`src/rtl/hazard_pkg.sv`:
```
// Shared types and constants for the pipeline hazard unit.
// Optional feature macro: HAZARD_FORWARDING_EN (EX/MEM and MEM/WB bypass).
package hazard_pkg;

    // One in-flight pipeline slot as seen by the hazard logic
    typedef struct packed {
        logic [2:0] rd;
        logic       wr;
        logic       load;
    } trk_entry_t;

    localparam logic [1:0] FWD_RF    = 2'b00;
    localparam logic [1:0] FWD_EXMEM = 2'b01;
    localparam logic [1:0] FWD_MEMWB = 2'b10;

    localparam trk_entry_t TRK_BUBBLE    = '{rd: 3'd0, wr: 1'b0, load: 1'b0};
    localparam logic [15:0] STALL_CNT_MAX = 16'hFFFF;

    // Youngest producer wins: the ex slot shadows the mem slot
    function automatic logic [1:0] fwd_select(input logic hit_ex, input logic hit_mem);
        if (hit_ex)
            return FWD_EXMEM;
        else if (hit_mem)
            return FWD_MEMWB;
        return FWD_RF;
    endfunction

endpackage

```
`src/rtl/hazard_compare.sv`:
```
// Compares one decode source register against both tracker slots.
module hazard_compare
    import hazard_pkg::*;
(
    input  logic [2:0] src,
    input  logic       src_valid,
    input  trk_entry_t ex_entry,
    input  trk_entry_t mem_entry,
    output logic       hit_ex,
    output logic       hit_mem,
    output logic       hit_ex_load
);

    // The load flag of the mem slot never matters: its data is ready by then
    logic unused_mem_load;
    assign unused_mem_load = mem_entry.load;

    // Register-number match against each in-flight producer
    always_comb begin
        hit_ex      = src_valid & ex_entry.wr  & (ex_entry.rd  == src);
        hit_mem     = src_valid & mem_entry.wr & (mem_entry.rd == src);
        hit_ex_load = hit_ex & ex_entry.load;
    end

endmodule

```
`src/rtl/hazard_unit.sv`:
```
// Pipeline hazard unit: stall generation, operand-forward selects and a
// saturating stall counter. Build option: HAZARD_FORWARDING_EN enables
// bypassing so only load-use dependencies stall.
module hazard_unit
    import hazard_pkg::*;
(
    input  logic        clk,
    input  logic        rst,
    input  logic [2:0]  id_rs,
    input  logic [2:0]  id_rt,
    input  logic        id_rs_valid,
    input  logic        id_rt_valid,
    input  logic [2:0]  id_rd,
    input  logic        id_rd_valid,
    input  logic        id_reg_write,
    input  logic        id_is_load,
    input  logic        id_valid,
    input  logic        flush,
    output logic        stall,
    output logic [1:0]  fwd_rs_sel,
    output logic [1:0]  fwd_rt_sel,
    output logic [15:0] stall_cycles
);

    trk_entry_t  ex_q;
    trk_entry_t  mem_q;
    trk_entry_t  id_entry;
    logic        rs_hit_ex, rs_hit_mem, rs_hit_ex_load;
    logic        rt_hit_ex, rt_hit_mem, rt_hit_ex_load;
    logic        hazard;
    logic        bubble;
    logic [1:0]  rs_sel_d;
    logic [1:0]  rt_sel_d;
    logic [1:0]  fwd_rs_q;
    logic [1:0]  fwd_rt_q;
    logic [15:0] cnt_q;

    hazard_compare u_cmp_rs (
        .src         (id_rs),
        .src_valid   (id_rs_valid),
        .ex_entry    (ex_q),
        .mem_entry   (mem_q),
        .hit_ex      (rs_hit_ex),
        .hit_mem     (rs_hit_mem),
        .hit_ex_load (rs_hit_ex_load)
    );

    hazard_compare u_cmp_rt (
        .src         (id_rt),
        .src_valid   (id_rt_valid),
        .ex_entry    (ex_q),
        .mem_entry   (mem_q),
        .hit_ex      (rt_hit_ex),
        .hit_mem     (rt_hit_mem),
        .hit_ex_load (rt_hit_ex_load)
    );

    // Hazard detection and next-cycle forward selects for the decode instruction
    always_comb begin
        hazard   = 1'b0;
        rs_sel_d = FWD_RF;
        rt_sel_d = FWD_RF;
`ifdef HAZARD_FORWARDING_EN
        hazard   = rs_hit_ex_load | rt_hit_ex_load;
        rs_sel_d = fwd_select(rs_hit_ex, rs_hit_mem);
        rt_sel_d = fwd_select(rt_hit_ex, rt_hit_mem);
`else
        hazard   = rs_hit_ex | rs_hit_mem | rt_hit_ex | rt_hit_mem;
`endif
    end

`ifndef HAZARD_FORWARDING_EN
    // Load-use distinction is irrelevant when every dependency stalls
    logic unused_load_hits;
    assign unused_load_hits = rs_hit_ex_load | rt_hit_ex_load;
`endif

    // Flush and empty decode slots suppress stalling; any of them injects a bubble
    always_comb begin
        stall    = hazard & id_valid & ~flush;
        bubble   = stall | flush | ~id_valid;
        id_entry = '{rd:   id_rd,
                     wr:   id_valid & id_rd_valid & id_reg_write,
                     load: id_is_load};
    end

    // Tracker shift, registered forward selects and saturating stall counter
    always_ff @(posedge clk) begin
        if (rst) begin
            ex_q     <= TRK_BUBBLE;
            mem_q    <= TRK_BUBBLE;
            fwd_rs_q <= FWD_RF;
            fwd_rt_q <= FWD_RF;
            cnt_q    <= '0;
        end else begin
            mem_q    <= ex_q;
            ex_q     <= bubble ? TRK_BUBBLE : id_entry;
            fwd_rs_q <= bubble ? FWD_RF : rs_sel_d;
            fwd_rt_q <= bubble ? FWD_RF : rt_sel_d;
            if (stall && (cnt_q != STALL_CNT_MAX))
                cnt_q <= cnt_q + 16'd1;
        end
    end

    assign fwd_rs_sel   = fwd_rs_q;
    assign fwd_rt_sel   = fwd_rt_q;
    assign stall_cycles = cnt_q;

endmodule

```
`config.mk`:
```
export PLATFORM = asap7
export DESIGN_NAME = hazard_unit
export DESIGN_NICKNAME = d
export VERILOG_FILES = /design/src/rtl/hazard_pkg.sv /design/src/rtl/hazard_compare.sv /design/src/rtl/hazard_unit.sv
export SDC_FILE = /design/constraint.sdc
export NUM_CORES = 1
export LEC_CHECK = 0
export ABC_AREA = 1
export ABC_CLOCK_PERIOD_IN_PS = 395
export CAP_MARGIN = 0
export CORE_MARGIN = 0.5
export CORE_UTILIZATION = 50
export CORNER = WC
export CTS_CLUSTER_SIZE = 12
export DETAILED_ROUTE_END_ITERATION = 10
export DONT_BUFFER_PORTS = 1
export GPL_ROUTABILITY_DRIVEN = 0
export MAX_ROUTING_LAYER = M5
export PLACE_DENSITY = 0.79
export SLEW_MARGIN = 20
export SYNTH_ARGS = -nofsm -noshare
export SYNTH_HDL_FRONTEND = slang
export SYNTH_SLANG_ARGS = --single-unit
```
`constraint.sdc`:
```
# times in ps, capacitances in fF
create_clock -name clk -period 395 [get_ports clk]
set_clock_uncertainty 15 [all_clocks]
set_input_delay 59.25 -clock clk [delete_from_list [all_inputs] [get_ports clk]]
set_output_delay 59.25 -clock clk [all_outputs]
set_load 1 [all_outputs]
```
`asap7_excerpts/config.mk`:
```
# Excerpt of asap7/config.mk
# The design's config.mk overrides what is set with ?=.
export DONT_USE_CELLS          = *x1p*_ASAP7* *xp*_ASAP7*
export DONT_USE_CELLS          += SDF* ICG*
export IO_PLACER_H             ?= M4
export IO_PLACER_V             ?= M5
export PLACE_DENSITY ?= 0.60
export MIN_ROUTING_LAYER       ?= M2
export MIN_CLK_ROUTING_LAYER   ?= M4
export MAX_ROUTING_LAYER       ?= M7
```
`asap7_excerpts/tech.lef`:
```
# Excerpt of asap7/lef/asap7_tech_1x_201209.lef
LAYER M1
  TYPE ROUTING ;
  DIRECTION VERTICAL ;
  PITCH 0.036 ;
  WIDTH 0.018 ;
END M1
LAYER M2
  TYPE ROUTING ;
  DIRECTION HORIZONTAL ;
  WIDTH 0.018 ;
  PITCH 0.045 0.036 ;
END M2
LAYER M3
  TYPE ROUTING ;
  DIRECTION VERTICAL ;
  PITCH 0.036 ;
  WIDTH 0.018 ;
END M3
LAYER M4
  TYPE ROUTING ;
  DIRECTION HORIZONTAL ;
  PITCH 0.048 ;
  WIDTH 0.024 ;
END M4
LAYER M5
  TYPE ROUTING ;
  DIRECTION VERTICAL ;
  PITCH 0.048 ;
  WIDTH 0.024 ;
END M5
LAYER M6
  TYPE ROUTING ;
  DIRECTION HORIZONTAL ;
  PITCH 0.064 ;
  WIDTH 0.032 ;
END M6
LAYER M7
  TYPE ROUTING ;
  DIRECTION VERTICAL ;
  PITCH 0.064 ;
  WIDTH 0.032 ;
  TYPE ROUTING ;
  DIRECTION VERTICAL ;
END M7
# Excerpt of asap7/lef/asap7sc7p5t_28_R_1x_220121a.lef
SITE asap7sc7p5t
  CLASS CORE ;
  SIZE 0.054 BY 0.270 ;
END asap7sc7p5t
```
`asap7_excerpts/setRC.tcl`:
```
# Excerpt of asap7/setRC.tcl
# kohm/um and fF/um, for estimates until the routed wires are extracted.
set_layer_rc -layer M2 -resistance 4.62311E-02 -capacitance 1.84542E-01
set_layer_rc -layer M3 -resistance 3.63251E-02 -capacitance 1.53955E-01
set_layer_rc -layer M4 -resistance 2.03083E-02 -capacitance 1.89434E-01
set_layer_rc -layer M5 -resistance 1.93005E-02 -capacitance 1.71593E-01
set_layer_rc -layer M6 -resistance 1.18619E-02 -capacitance 1.76146E-01
set_layer_rc -layer M7 -resistance 1.25311E-02 -capacitance 1.47030E-01
set_wire_rc -signal -resistance 3.23151E-02 -capacitance 1.73323E-01
set_wire_rc -clock -resistance 5.13971E-02 -capacitance 1.44549E-01
```
`asap7_excerpts/cells.lib`:
```
/* Excerpt of the cell library that the flow read, with its values unchanged. Cells: for some kinds
   of gate, the type with the most instances after synthesis of the first run. Some cells of the
   worst setup path after synthesis of the first run are included. Delay tables are given for some
   arcs of that path, cut to the rows and columns near its slews and loads. Units and nominal
   conditions, the same in each file, are given once. Other cells, attributes and tables are
   omitted. */
/* asap7/lib/NLDM/asap7sc7p5t_AO_RVT_SS_nldm_211120.lib.gz */
library (asap7sc7p5t_AO_RVT_SS_nldm_211120) {
  delay_model : table_lookup;
  capacitive_load_unit (1,ff);
  leakage_power_unit : "1pW";
  time_unit : "1ps";
  voltage_unit : "1V";
  nom_temperature : 100;
  nom_voltage : 0.63;
  operating_conditions (PVT_0P63V_100C) {
    process : 1;
    temperature : 100;
    voltage : 0.63;
  }
  lu_table_template (delay_template_7x7_x1) {
    variable_1 : input_net_transition;
    variable_2 : total_output_net_capacitance;
  }
  cell (AOI21x1_ASAP7_75t_R) {
    area : 0.11664;
    leakage_power () {
      value : 1808.77;
    }
    pin (Y) {
      direction : output;
      function : "(!A1 * !B) + (!A2 * !B)";
      timing () {
        related_pin : "A2";
        timing_sense : negative_unate;
        timing_type : combinational;
        cell_rise (delay_template_7x7_x1) {
          index_1 ("10, 20, 40");
          index_2 ("0.36, 0.72");
          values ( \
            "13.9075, 16.2542", \
            "16.424, 18.8221", \
            "19.9613, 22.8421" \
          );
        }
      }
    }
    pin (A1) {
      direction : input;
      capacitance : 1.02945;
    }
    pin (A2) {
      direction : input;
      capacitance : 0.885352;
    }
    pin (B) {
      direction : input;
      capacitance : 1.06635;
    }
  }
}
/* asap7/lib/NLDM/asap7sc7p5t_INVBUF_RVT_SS_nldm_220122.lib.gz */
library (asap7sc7p5t_INVBUF_RVT_SS_nldm_211120) {
  cell (INVx1_ASAP7_75t_R) {
    area : 0.04374;
    leakage_power () {
      value : 707.158;
    }
    pin (Y) {
      direction : output;
      function : "!A";
    }
    pin (A) {
      direction : input;
      capacitance : 0.578766;
    }
  }
}
/* asap7/lib/NLDM/asap7sc7p5t_SEQ_RVT_SS_nldm_220123.lib */
library (asap7sc7p5t_SEQ_RVT_SS_nldm_220123) {
  cell (DFFHQNx1_ASAP7_75t_R) {
    area : 0.2916;
    leakage_power () {
      value : 3148.24;
    }
    pin (QN) {
      direction : output;
      function : "IQN";
    }
    pin (CLK) {
      direction : input;
      capacitance : 0.446638;
    }
    pin (D) {
      direction : input;
      capacitance : 0.524726;
    }
    ff (IQN,IQNN) {
      clocked_on : "CLK";
      next_state : "!D";
    }
  }
}
/* asap7/lib/NLDM/asap7sc7p5t_SIMPLE_RVT_SS_nldm_211120.lib.gz */
library (asap7sc7p5t_SIMPLE_RVT_SS_nldm_211120) {
  lu_table_template (delay_template_7x7_x1) {
    variable_1 : input_net_transition;
    variable_2 : total_output_net_capacitance;
  }
  cell (AND3x1_ASAP7_75t_R) {
    area : 0.08748;
    pin (Y) {
      direction : output;
      function : "(A * B * C)";
      timing () {
        related_pin : "A";
        timing_sense : positive_unate;
        timing_type : combinational;
        cell_fall (delay_template_7x7_x1) {
          index_1 ("20, 40, 80");
          index_2 ("0.72, 1.44");
          values ( \
            "25.5733, 29.5653", \
            "31.5268, 35.6471", \
            "39.0155, 43.3676" \
          );
        }
      }
    }
    pin (A) {
      direction : input;
      capacitance : 0.548668;
    }
    pin (B) {
      direction : input;
      capacitance : 0.511133;
    }
    pin (C) {
      direction : input;
      capacitance : 0.510343;
    }
  }
  cell (NAND2x1_ASAP7_75t_R) {
    area : 0.08748;
    leakage_power () {
      value : 1019.9;
    }
    pin (Y) {
      direction : output;
      function : "(!A) + (!B)";
    }
    pin (A) {
      direction : input;
      capacitance : 0.924899;
    }
    pin (B) {
      direction : input;
      capacitance : 0.924444;
    }
  }
  cell (NAND3x2_ASAP7_75t_R) {
    area : 0.2916;
    pin (Y) {
      direction : output;
      function : "(!A) + (!B) + (!C)";
      timing () {
        related_pin : "A";
        timing_sense : negative_unate;
        timing_type : combinational;
        cell_rise (delay_template_7x7_x1) {
          index_1 ("40, 80");
          index_2 ("1.44, 2.88, 5.76");
          values ( \
            "25.8889, 31.8932, 41.5357", \
            "34.4696, 42.4846, 55.3543" \
          );
        }
      }
    }
    pin (A) {
      direction : input;
      capacitance : 2.46724;
    }
    pin (B) {
      direction : input;
      capacitance : 2.40927;
    }
    pin (C) {
      direction : input;
      capacitance : 2.20627;
    }
  }
  cell (NOR2x1_ASAP7_75t_R) {
    area : 0.08748;
    leakage_power () {
      value : 1352.53;
    }
    pin (Y) {
      direction : output;
      function : "(!A * !B)";
    }
    pin (A) {
      direction : input;
      capacitance : 0.940205;
    }
    pin (B) {
      direction : input;
      capacitance : 0.955654;
    }
  }
  cell (NOR2x2_ASAP7_75t_R) {
    area : 0.1458;
    pin (Y) {
      direction : output;
      function : "(!A * !B)";
      timing () {
        related_pin : "B";
        timing_sense : negative_unate;
        timing_type : combinational;
        cell_fall (delay_template_7x7_x1) {
          index_1 ("40, 80");
          index_2 ("1.44, 2.88, 5.76");
          values ( \
            "20.764, 25.9905, 34.0992", \
            "28.0662, 35.3628, 46.5631" \
          );
        }
      }
    }
    pin (A) {
      direction : input;
      capacitance : 1.81013;
    }
    pin (B) {
      direction : input;
      capacitance : 1.92722;
    }
  }
}
```
* Cells and area after synthesis of the first run, for the excerpt's cell types *
cells by type
  cell              number  area (sq um)
  NAND2x1           34      2.974
  NOR2x1            30      2.624
  DFFHQNx1          24      6.998
  INVx1             21      0.919
  AOI21x1           16      1.866
  AND3x1            3       0.262
  NAND3x2           2       0.583
  NOR2x2            2       0.292
  other types (14)  66      7.596
  all cells         198     24.115

* Cell delays on the worst setup path before layout of the first run *
No wires, ideal clock.

start of the path
  path kind = register to register
  launch clock arrival = 0.0 ps

arcs
  cell      timing arc  edges         input transition (ps)  load capacitance (fF)  arc delay (ps)  output arrival (ps)
  DFFHQNx1  CLK to QN   rise to rise  0.0                    3.36                   90.8            90.8
  NOR2x1    B to Y      rise to fall  65.3                   5.13                   54.3            145.0
  NAND3x2   A to Y      fall to rise  63.4                   4.53                   44.7            189.7
  NOR2x2    B to Y      rise to fall  53.8                   2.32                   26.9            216.6
  AND3x1    A to Y      fall to fall  26.7                   0.59                   26.8            243.5
  BUFx3     A to Y      fall to fall  11.4                   4.43                   33.4            276.8
  NOR2x2    A to Y      fall to rise  22.2                   5.31                   31.3            308.2
  BUFx6f    A to Y      rise to rise  56.6                   9.44                   44.7            352.8
  NAND2x1   B to Y      rise to fall  29.5                   0.88                   16.5            369.4
  AOI21x1   A2 to Y     fall to rise  20.4                   0.52                   17.6            387.0

end of the path
  data arrival time = 387.0 ps
  data required time = 350.1 ps
  setup slack = -36.8 ps

==> run_results.csv, run 1 <==
group,metric,value,unit
outcome,outcome,"finished, violations left",
outcome,violations,"setup timing",
synth,synthAdderAreaFrac,0,
worst_hold_path,whs_path_depth,3,
final_layout,drive_above_1_share,0.363,
grt,use_m2,0.175,
routing,detail-route-antenna-nets,0,
synth,synthCells,198,
critical_path,r2r_cells,12,
sta,relSlewSlack,0.480,
grt,overflow,0,
final_layout,postLayoutCoreUtil,0.619,
floorplanning,die_x,7.94,microns
worst_hold_path,min_to,"ex_q[4]",
grt,grt_pass1_wl,627,microns
grt,grt_max_degree,19,
synth,yosys.area_share.simple,0.356,
synth,synthXorXnorAreaFrac,0.106,
synth,synth_comb_area_leader,"simple AND/OR/NAND/NOR gates",
pwr,power.total,86.9,uW
pwr,peakVddDrop,1.04,mV
routing,dr.pass1.iters,3,
critical_path,rrSetupSlack,-35,ps
sta,timing.final.crit_share,1.14,
final_layout,layout_common_cells,"BUFx2, NAND2x1, NOR2x1",
clock_network,cts_max_level,1,
synth,synth.avg_cell_area,0.122,sq um
sta,min_period,451,ps
placed_design,hpwl,291,microns
floorplanning,core_area,46.3,sq um
critical_path,cp-start-kind,"register",
critical_path,crit_chain,"NOR2x1, INVx1, NAND2x1, NOR2x1, NAND2x1, NAND2x1, OAI21x1, BUFx3, INVx4",
critical_path,reg2reg_from,"mem_q[2]",
worst_hold_path,holdCritStartpoint,"id_rd[2]",
critical_path,reg2reg_to,"stall_cycles[10]",
final_layout,nFillCells,269,
final_layout,final_common_cell,"BUFx2",
clock_network,cts_sinks,24,
sta,setup_viol,20,
sta,finalMaxSlewViolations,0,
pwr,powerDensity,3040,mW/mm^2
final_layout,design_area,28.6,sq um
critical_path,critPathMaxStageDelay,111,ps
sta,holdWs,20.1,ps
synth,syn_area,24.1,sq um
worst_hold_path,hp-class,"in2reg",
sta,setup_slack,-56.5,ps
critical_path,end_kind,"output pin",
job,cap_viol_max_count,0,
routing,viasPerCell,5.33,
clock_network,root_buffer,"BUFx2",
floorplanning,start_util,0.521,
clock_network,cts_buffers,3,
routing,routedWlPerCell,1.24,microns
final_layout,nets,257,
routing,drc,0,
final_layout,antenna_cells,0,
clock_network,clk_latency,71,ps
critical_path,criticalPathCategory,"reg2out",
sta,rsz0062_at_grt,"true",
critical_path,cp_max_fo,4,
placed_design,io_buffers,0,
synth,ys_ff_latch,24,
sta,max_freq,2.21,GHz
routing,routed_wl,355,microns
grt,grt_use_m3,0.166,
floorplanning,io_pins,39,
critical_path,cp.arrival,377,ps
grt,top_usage_layer,"M2",
clock_network,cts_tree,"built",
floorplanning,design.die.area,63.1,sq um
floorplanning,rows,25,
floorplanning,die-height,7.94,microns
sta,hold_viol,0,
synth,synth_compound_area_frac,0.160,
clock_network,cts_buffer_depth,2,
grt,grt_util_all_layers,0.105,
placed_design,postPlaceCellArea,27.3,sq um
critical_path,cp_common_cell,"NAND2x1",
clock_network,path_clk_slew,57,ps
pwr,leakage,0.373,uW
routing,via_count,1530,
synth,seq_area_frac_synth,0.290,
critical_path,cp.required,321,ps
critical_path,cp_slowest_cell,"DFFHQNx1",
synth,yosysWarnings,1,
grt,grt_pass1_vias,1579,
synth,synth_cell_types,22,
sta,tightest_slew,166,ps
final_layout,layout-area-overhead-vs-synth,18.7,%
grt,grtUsagem4,0.0262,
routing,dr.first_iter.drc_count,31,
## layout make-up
type	count	area (sq um)	area share
clock buffer	3	0.219	0.00764
inverter	26	1.24	0.0433
multi-input combinational	137	15.1	0.527
sequential	24	7.00	0.244
tap	50	1.46	0.0509
tie	4	0.175	0.00611
timing repair buffer	43	3.46	0.121
## cell usage after synthesis
cell type	count	area [sq um]
NAND2x1	34	2.97
OA21x2	1	0.102
AOI21x1	16	1.87
BUFx6f	1	0.146
OAI22x1	1	0.146
NAND3x1	2	0.321
INVx2	5	0.292
OAI21x1	15	1.75
NAND3x2	2	0.583
INVx1	21	0.919
TIELOx1	1	0.0437
NOR2x1	30	2.62
DFFHQNx1	24	7.00
AND2x2	10	0.875
XOR2x2	14	2.25
AND3x1	3	0.262
XNOR2x2	2	0.321
BUFx3	3	0.262
BUFx2	6	0.437
OR2x2	2	0.175
NOR2x2	2	0.292
NOR3x1	3	0.481
## registers in the layout, indices dropped and copies added, names as in the netlist
name	flops
mem_q	4
ex_q	4
stall_cycles	16
## stage by stage
step                      instances  TNS (ps)  setup slack, ps
final                           287      -607            -56.5
after global routing            287      -969            -79.3
after CTS                       286      -586            -60.4
after detailed placement        270      -104            -16.0
after global placement          270     -49.7            -11.0
after floorplan                 201      -285            -25.2
## power by group
group          internal, uW  switching (uW)  leakage (uW)  total [uW]
clock                  6.18            15.5       0.00283        21.7
sequential             56.7           0.465        0.0606        57.2
combinational          3.84            3.88         0.310        8.04
## logic make-up after synthesis
family / after synthesis
compound gates: 33
xor+xnor: 16
buf+inv: 36
other cells: 1
flops: 24
simple gates: 88
## timing repair
action | 4_1_cts | 5_1_grt
pin swaps | 5 | 6
gates resized for setup | 6 | 0
hold endpoints to repair | 23 | 0
hold buffers | 9 | 0
gates cloned | 1 | 0
setup buffers | 3 | 1
setup endpoints to repair | 17 | 20
## routing by layer
metal / routed length [microns] / up-vias
M1: - / 673
M2: 137 / 764
M3: 168 / 68
M4: 30 / 25
M5: 18 / 0
M6: 0 / 0
M7: 0 / -
## worst max-delay path, delay by kind of cell, from the launching register on
kind                   cells  cell delay (ps)
and+or+nand+nor            5              101
buffers and inverters      3               69
AOI/OAI and AO/OA          1               25
DFF                        1              111
## worst max path at each step
stage               startpoint              end  slack (ps)  cells after the start
3_3_place_gp          mem_q[2]  stall_cycles[8]         -11                     11
6_report              mem_q[2]            stall         -56                      9
2_1_floorplan  stall_cycles[0]  stall_cycles[0]         -25                      9
3_5_place_dp          mem_q[2]  stall_cycles[8]         -16                     11
5_1_grt               mem_q[2]            stall         -79                      9
4_1_cts               mem_q[2]            stall         -60                      9
Note: power is estimated with default switching activity, not from simulation.
==> run 2: changes to the inputs <==
- CORE_UTILIZATION: 50 -> 57
- PLACE_DENSITY: 0.79 -> 0.87
==> run_results.csv, run 2 (synthesis results as in run 1) <==
group,metric,value,unit
critical_path,cp_common_cell,"NAND2x1",
grt,grt_max_degree,19,
routing,routed_wl,389,microns
sta,tightest_slew,162,ps
critical_path,cp-start-kind,"register",
routing,drc,0,
final_layout,nets,253,
final_layout,antenna_cells,0,
floorplanning,start_util,0.604,
pwr,power.total,87.8,uW
routing,wl_m3,208,microns
grt,grt_util_all_layers,0.121,
clock_network,cts_buffers,3,
floorplanning,io_pins,39,
clock_network,cts_sinks,24,
critical_path,cp.arrival,378,ps
routing,wl_m4,30,microns
clock_network,cts_buffer_depth,2,
routing,routedWlPerCell,1.39,microns
final_layout,layout_common_cells,"BUFx2, NAND2x1, NOR2x1",
clock_network,path_clk_slew,60,ps
sta,max_freq,2.21,GHz
critical_path,crit_chain,"NOR2x1, INVx1, NAND2x1, NOR2x1, NAND2x1, NAND2x1, OAI21x1, BUFx3, INVx4",
placed_design,io_buffers,0,
outcome,violations,"setup timing",
final_layout,final_common_cell,"BUFx2",
routing,detail-route-antenna-nets,0,
grt,grt_pass1_vias,1667,
routing,dr.first_iter.drc_count,30,
critical_path,cp_slowest_cell,"DFFHQNx1",
sta,setup_viol,20,
clock_network,cts_tree,"built",
floorplanning,die-height,7.50,microns
critical_path,cp.required,321,ps
critical_path,critPathMaxStageDelay,112,ps
sta,finalMaxSlewViolations,0,
pwr,powerDensity,3120,mW/mm^2
critical_path,cp_max_fo,4,
critical_path,rrSetupSlack,-40,ps
worst_hold_path,hp-class,"in2reg",
routing,via_count,1550,
sta,rsz0062_at_grt,"true",
final_layout,largest_register_ffs,16,
critical_path,end_kind,"output pin",
final_layout,drive_above_1_share,0.352,
clock_network,clk_latency,73,ps
placed_design,postPlaceCellArea,26.9,sq um
floorplanning,design.die.area,56.3,sq um
final_layout,design_area,28.2,sq um
routing,viasPerCell,5.56,
outcome,outcome,"finished, violations left",
job,cap_viol_max_count,0,
floorplanning,die_x,7.50,microns
pwr,leakage,0.363,uW
grt,overflow,0,
routing,dr.pass1.iters,3,
placed_design,hpwl,315,microns
grt,grt_pass1_wl,676,microns
critical_path,criticalPathCategory,"reg2out",
sta,hold_viol,0,
sta,holdWs,16.9,ps
sta,relSlewSlack,0.492,
floorplanning,rows,23,
pwr,peakVddDrop,1.65,mV
sta,min_period,452,ps
floorplanning,core_area,39.9,sq um
clock_network,cts_max_level,1,
final_layout,layout-area-overhead-vs-synth,16.8,%
routing,wl_m2,130,microns
sta,setup_slack,-57.4,ps
clock_network,root_buffer,"BUFx2",
sta,timing.final.crit_share,1.15,
==> run 2: cell count changes in the layout (fill, tap and decap cells not counted) <==
| cell | change |
|---|---|
| BUFx3 | +1 |
| BUFx6f | -1 |
| BUFx2 | -4 |
==> run 2: path summary, 6_finish.rpt <==
kind,start,endpoint,cells after the start
hold / removal,id_rd[1],ex_q[3],3
setup / recovery,mem_q[2],stall,9
setup reg to reg,mem_q[2],stall_cycles[10],12
hold reg to reg,ex_q[1],mem_q[1],2
==> run 2: where the power goes <==
| part | switching, uW | total [uW] | internal (uW) |
|---|---|---|---|
| Combinational | 3.92 | 8.03 | 3.81 |
| Sequential | 0.464 | 57.2 | 56.7 |
| Clock | 16.4 | 22.6 | 6.18 |
==> run 2: stage by stage <==
stage               std cells  worst slack (ps)  TNS [ps]   util
floorplan                 201             -25.2      -285      -
global placement          264             -16.0      -139  0.674
detailed placement        264             -23.3      -241  0.674
CTS                       278             -61.7      -617  0.704
global route              279             -76.1     -1001  0.706
finish                    279             -57.4      -645  0.706
==> run 2: cell type report <==
class / count / area (sq um)
inverter: 26 / 1.24
sequential: 24 / 7.00
fill: 206 / 11.7
multi-input combinational: 137 / 15.1
timing repair buffer: 39 / 3.11
clock buffer: 3 / 0.219
tie: 4 / 0.175
tap: 46 / 1.34
==> run 2: timing repair <==
action	4_1_cts	5_1_grt
pin swaps	3	7
hold endpoints to repair	23	0
gates resized for setup	8	0
hold buffers	9	0
setup buffers	2	1
endpoints found under the setup margin	17	20
==> run 2: per-layer routing <==
metal,vias to the layer above,GRT usage,part of all wire
M7,-,-,0
M6,0,-,0
M5,0,0.0404,0.049
M3,80,0.210,0.53
M4,28,0.0288,0.077
M2,777,0.171,0.33
M1,665,-,-
==> run 2: critical path: cells and delay by family (launching register included) <==
kind                   cells  cell delay, ps
AOI/OAI and AO/OA          1              24
buffers and inverters      3              65
DFF                        1             112
and+or+nand+nor            5             103
==> run 3: changes to the inputs <==
- PLACE_DENSITY: 0.87 -> 0.82
==> run_results.csv, run 3 (synthesis results as in run 1) <==
group,metric,value,unit
clock_network,path_clk_slew,67,ps
routing,drc,0,
job,cap_viol_max_count,0,
sta,max_freq,2.18,GHz
routing,dr.first_iter.drc_count,13,
floorplanning,design.die.area,56.3,sq um
grt,grt_max_degree,19,
final_layout,antenna_cells,0,
critical_path,cp_max_fo,4,
sta,hold_viol,0,
clock_network,clk_latency,75,ps
routing,routed.top_layer,"M5",
pwr,powerDensity,3160,mW/mm^2
routing,wl_m3,197,microns
floorplanning,start_util,0.604,
clock_network,cts_buffer_depth,2,
pwr,peakVddDrop,1.76,mV
routing,dr.pass1.iters,2,
final_layout,final_common_cell,"NAND2x1",
critical_path,end_kind,"output pin",
floorplanning,rows,23,
grt,grt_pass1_vias,1666,
final_layout,nets,252,
clock_network,cts_max_level,1,
routing,wl_m4,30,microns
sta,setup_viol,16,
critical_path,cp.arrival,384,ps
grt,overflow,0,
sta,setup-tns-final,-853,ps
floorplanning,core_area,39.9,sq um
critical_path,cp-start-kind,"register",
routing,routed_wl,386,microns
clock_network,cts_sinks,24,
pwr,leakage,0.373,uW
final_layout,drive_above_1_share,0.352,
sta,relSlewSlack,0.487,
routing,wl_m2,143,microns
routing,detail-route-antenna-nets,0,
placed_design,io_buffers,0,
critical_path,cp.required,321,ps
sta,timing.final.crit_share,1.16,
grt,grt_util_all_layers,0.118,
floorplanning,die_x,7.50,microns
floorplanning,io_pins,39,
sta,finalMaxSlewViolations,0,
outcome,violations,"setup timing",
routing,via_count,1571,
sta,rsz0062_at_grt,"true",
clock_network,cts_tree,"built",
grt,grt_pass1_wl,669,microns
outcome,outcome,"finished, violations left",
final_layout,layout_common_cells,"NAND2x1, BUFx2, NOR2x1",
sta,setup_slack,-63.1,ps
floorplanning,die-height,7.50,microns
clock_network,root_buffer,"BUFx2",
critical_path,criticalPathCategory,"reg2out",
routing,routedWlPerCell,1.38,microns
clock_network,cts_buffers,3,
sta,holdWs,13.4,ps
final_layout,postLayoutCoreUtil,0.711,
routing,viasPerCell,5.63,
sta,tightest_slew,164,ps
final_layout,layout-area-overhead-vs-synth,17.7,%
sta,min_period,458,ps
placed_design,hpwl,315,microns
final_layout,largest_register_ffs,16,
worst_hold_path,hp-class,"in2reg",
final_layout,nFillCells,209,
==> run 3: cell count changes in the layout (fill, tap and decap cells not counted) <==
cell	previous run	this run
INVx3	0	1
BUFx2	36	32
BUFx6f	3	6
==> run 3: layout make-up <==
type	count	area, sq um	share of cell area
Multi-Input combinational cell	137	15.1	0.532
Sequential cell	24	7.00	0.247
Timing Repair Buffer	38	3.25	0.115
Tap cell	46	1.34	0.0473
Inverter	26	1.24	0.0437
Clock buffer	3	0.219	0.00770
Tie cell	4	0.175	0.00616
Clock inverter	1	0.0729	0.00257
==> run 3: stage by stage <==
| step | instance area [sq um] | std cells | setup WS [ps] | power (uW) |
|---|---|---|---|---|
| 3_5_place_dp | 26.8 | 261 | -8.11 | 65.3 |
| 2_1_floorplan | 24.3 | 201 | -25.2 | 66.4 |
| 4_1_cts | 28.2 | 278 | -62.2 | 90.4 |
| 5_1_grt | 28.4 | 279 | -80.3 | 91.7 |
| 3_3_place_gp | 26.8 | 261 | -3.28 | 65.2 |
| 6_report | 28.4 | 279 | -63.1 | 89.8 |
==> run 3: path summary, 6_finish.rpt <==
path / from / slack, ps / depth (start not counted) / endpoint
setup / recovery: mem_q[2] / -63 / 9 / stall
hold / removal: id_rd[2] / 13 / 3 / ex_q[4]
setup reg to reg: mem_q[2] / -58 / 13 / stall_cycles[5]
hold reg to reg: ex_q[1] / 65 / 1 / mem_q[1]
==> run 3: repair_timing <==
item                                    in CTS  in global routing
endpoints found under the hold margin       23                  0
gates resized for setup                     10                  0
cloned                                       1                  0
hold buffers                                 9                  0
pin swaps                                    3                  1
setup buffers                                3                  1
endpoints found under the setup margin      21                 20
==> run 3: worst max-delay path: stages (launching register included) <==
cell and delay (ps):
DFFHQNx1 114, NOR2x1 25, INVx1 16, NAND2x1 18
NOR2x1 19, NAND2x1 19, NAND2x1 20, OAI21x1 24
BUFx3 37, INVx4 15
==> run 3: per-layer routing <==
metal	global-route usage	vias up
M1	-	664
M3	0.193	72
M6	-	0
M5	0.0319	0
M7	-	-
M2	0.191	815
M4	0.0236	20
==> run 3: power by group <==
part	leakage, uW	switching (uW)	internal (uW)
clock network	0.00389	17.5	7.08
logic	0.309	3.89	3.74
registers	0.0606	0.506	56.7
total	0.373	21.9	67.5
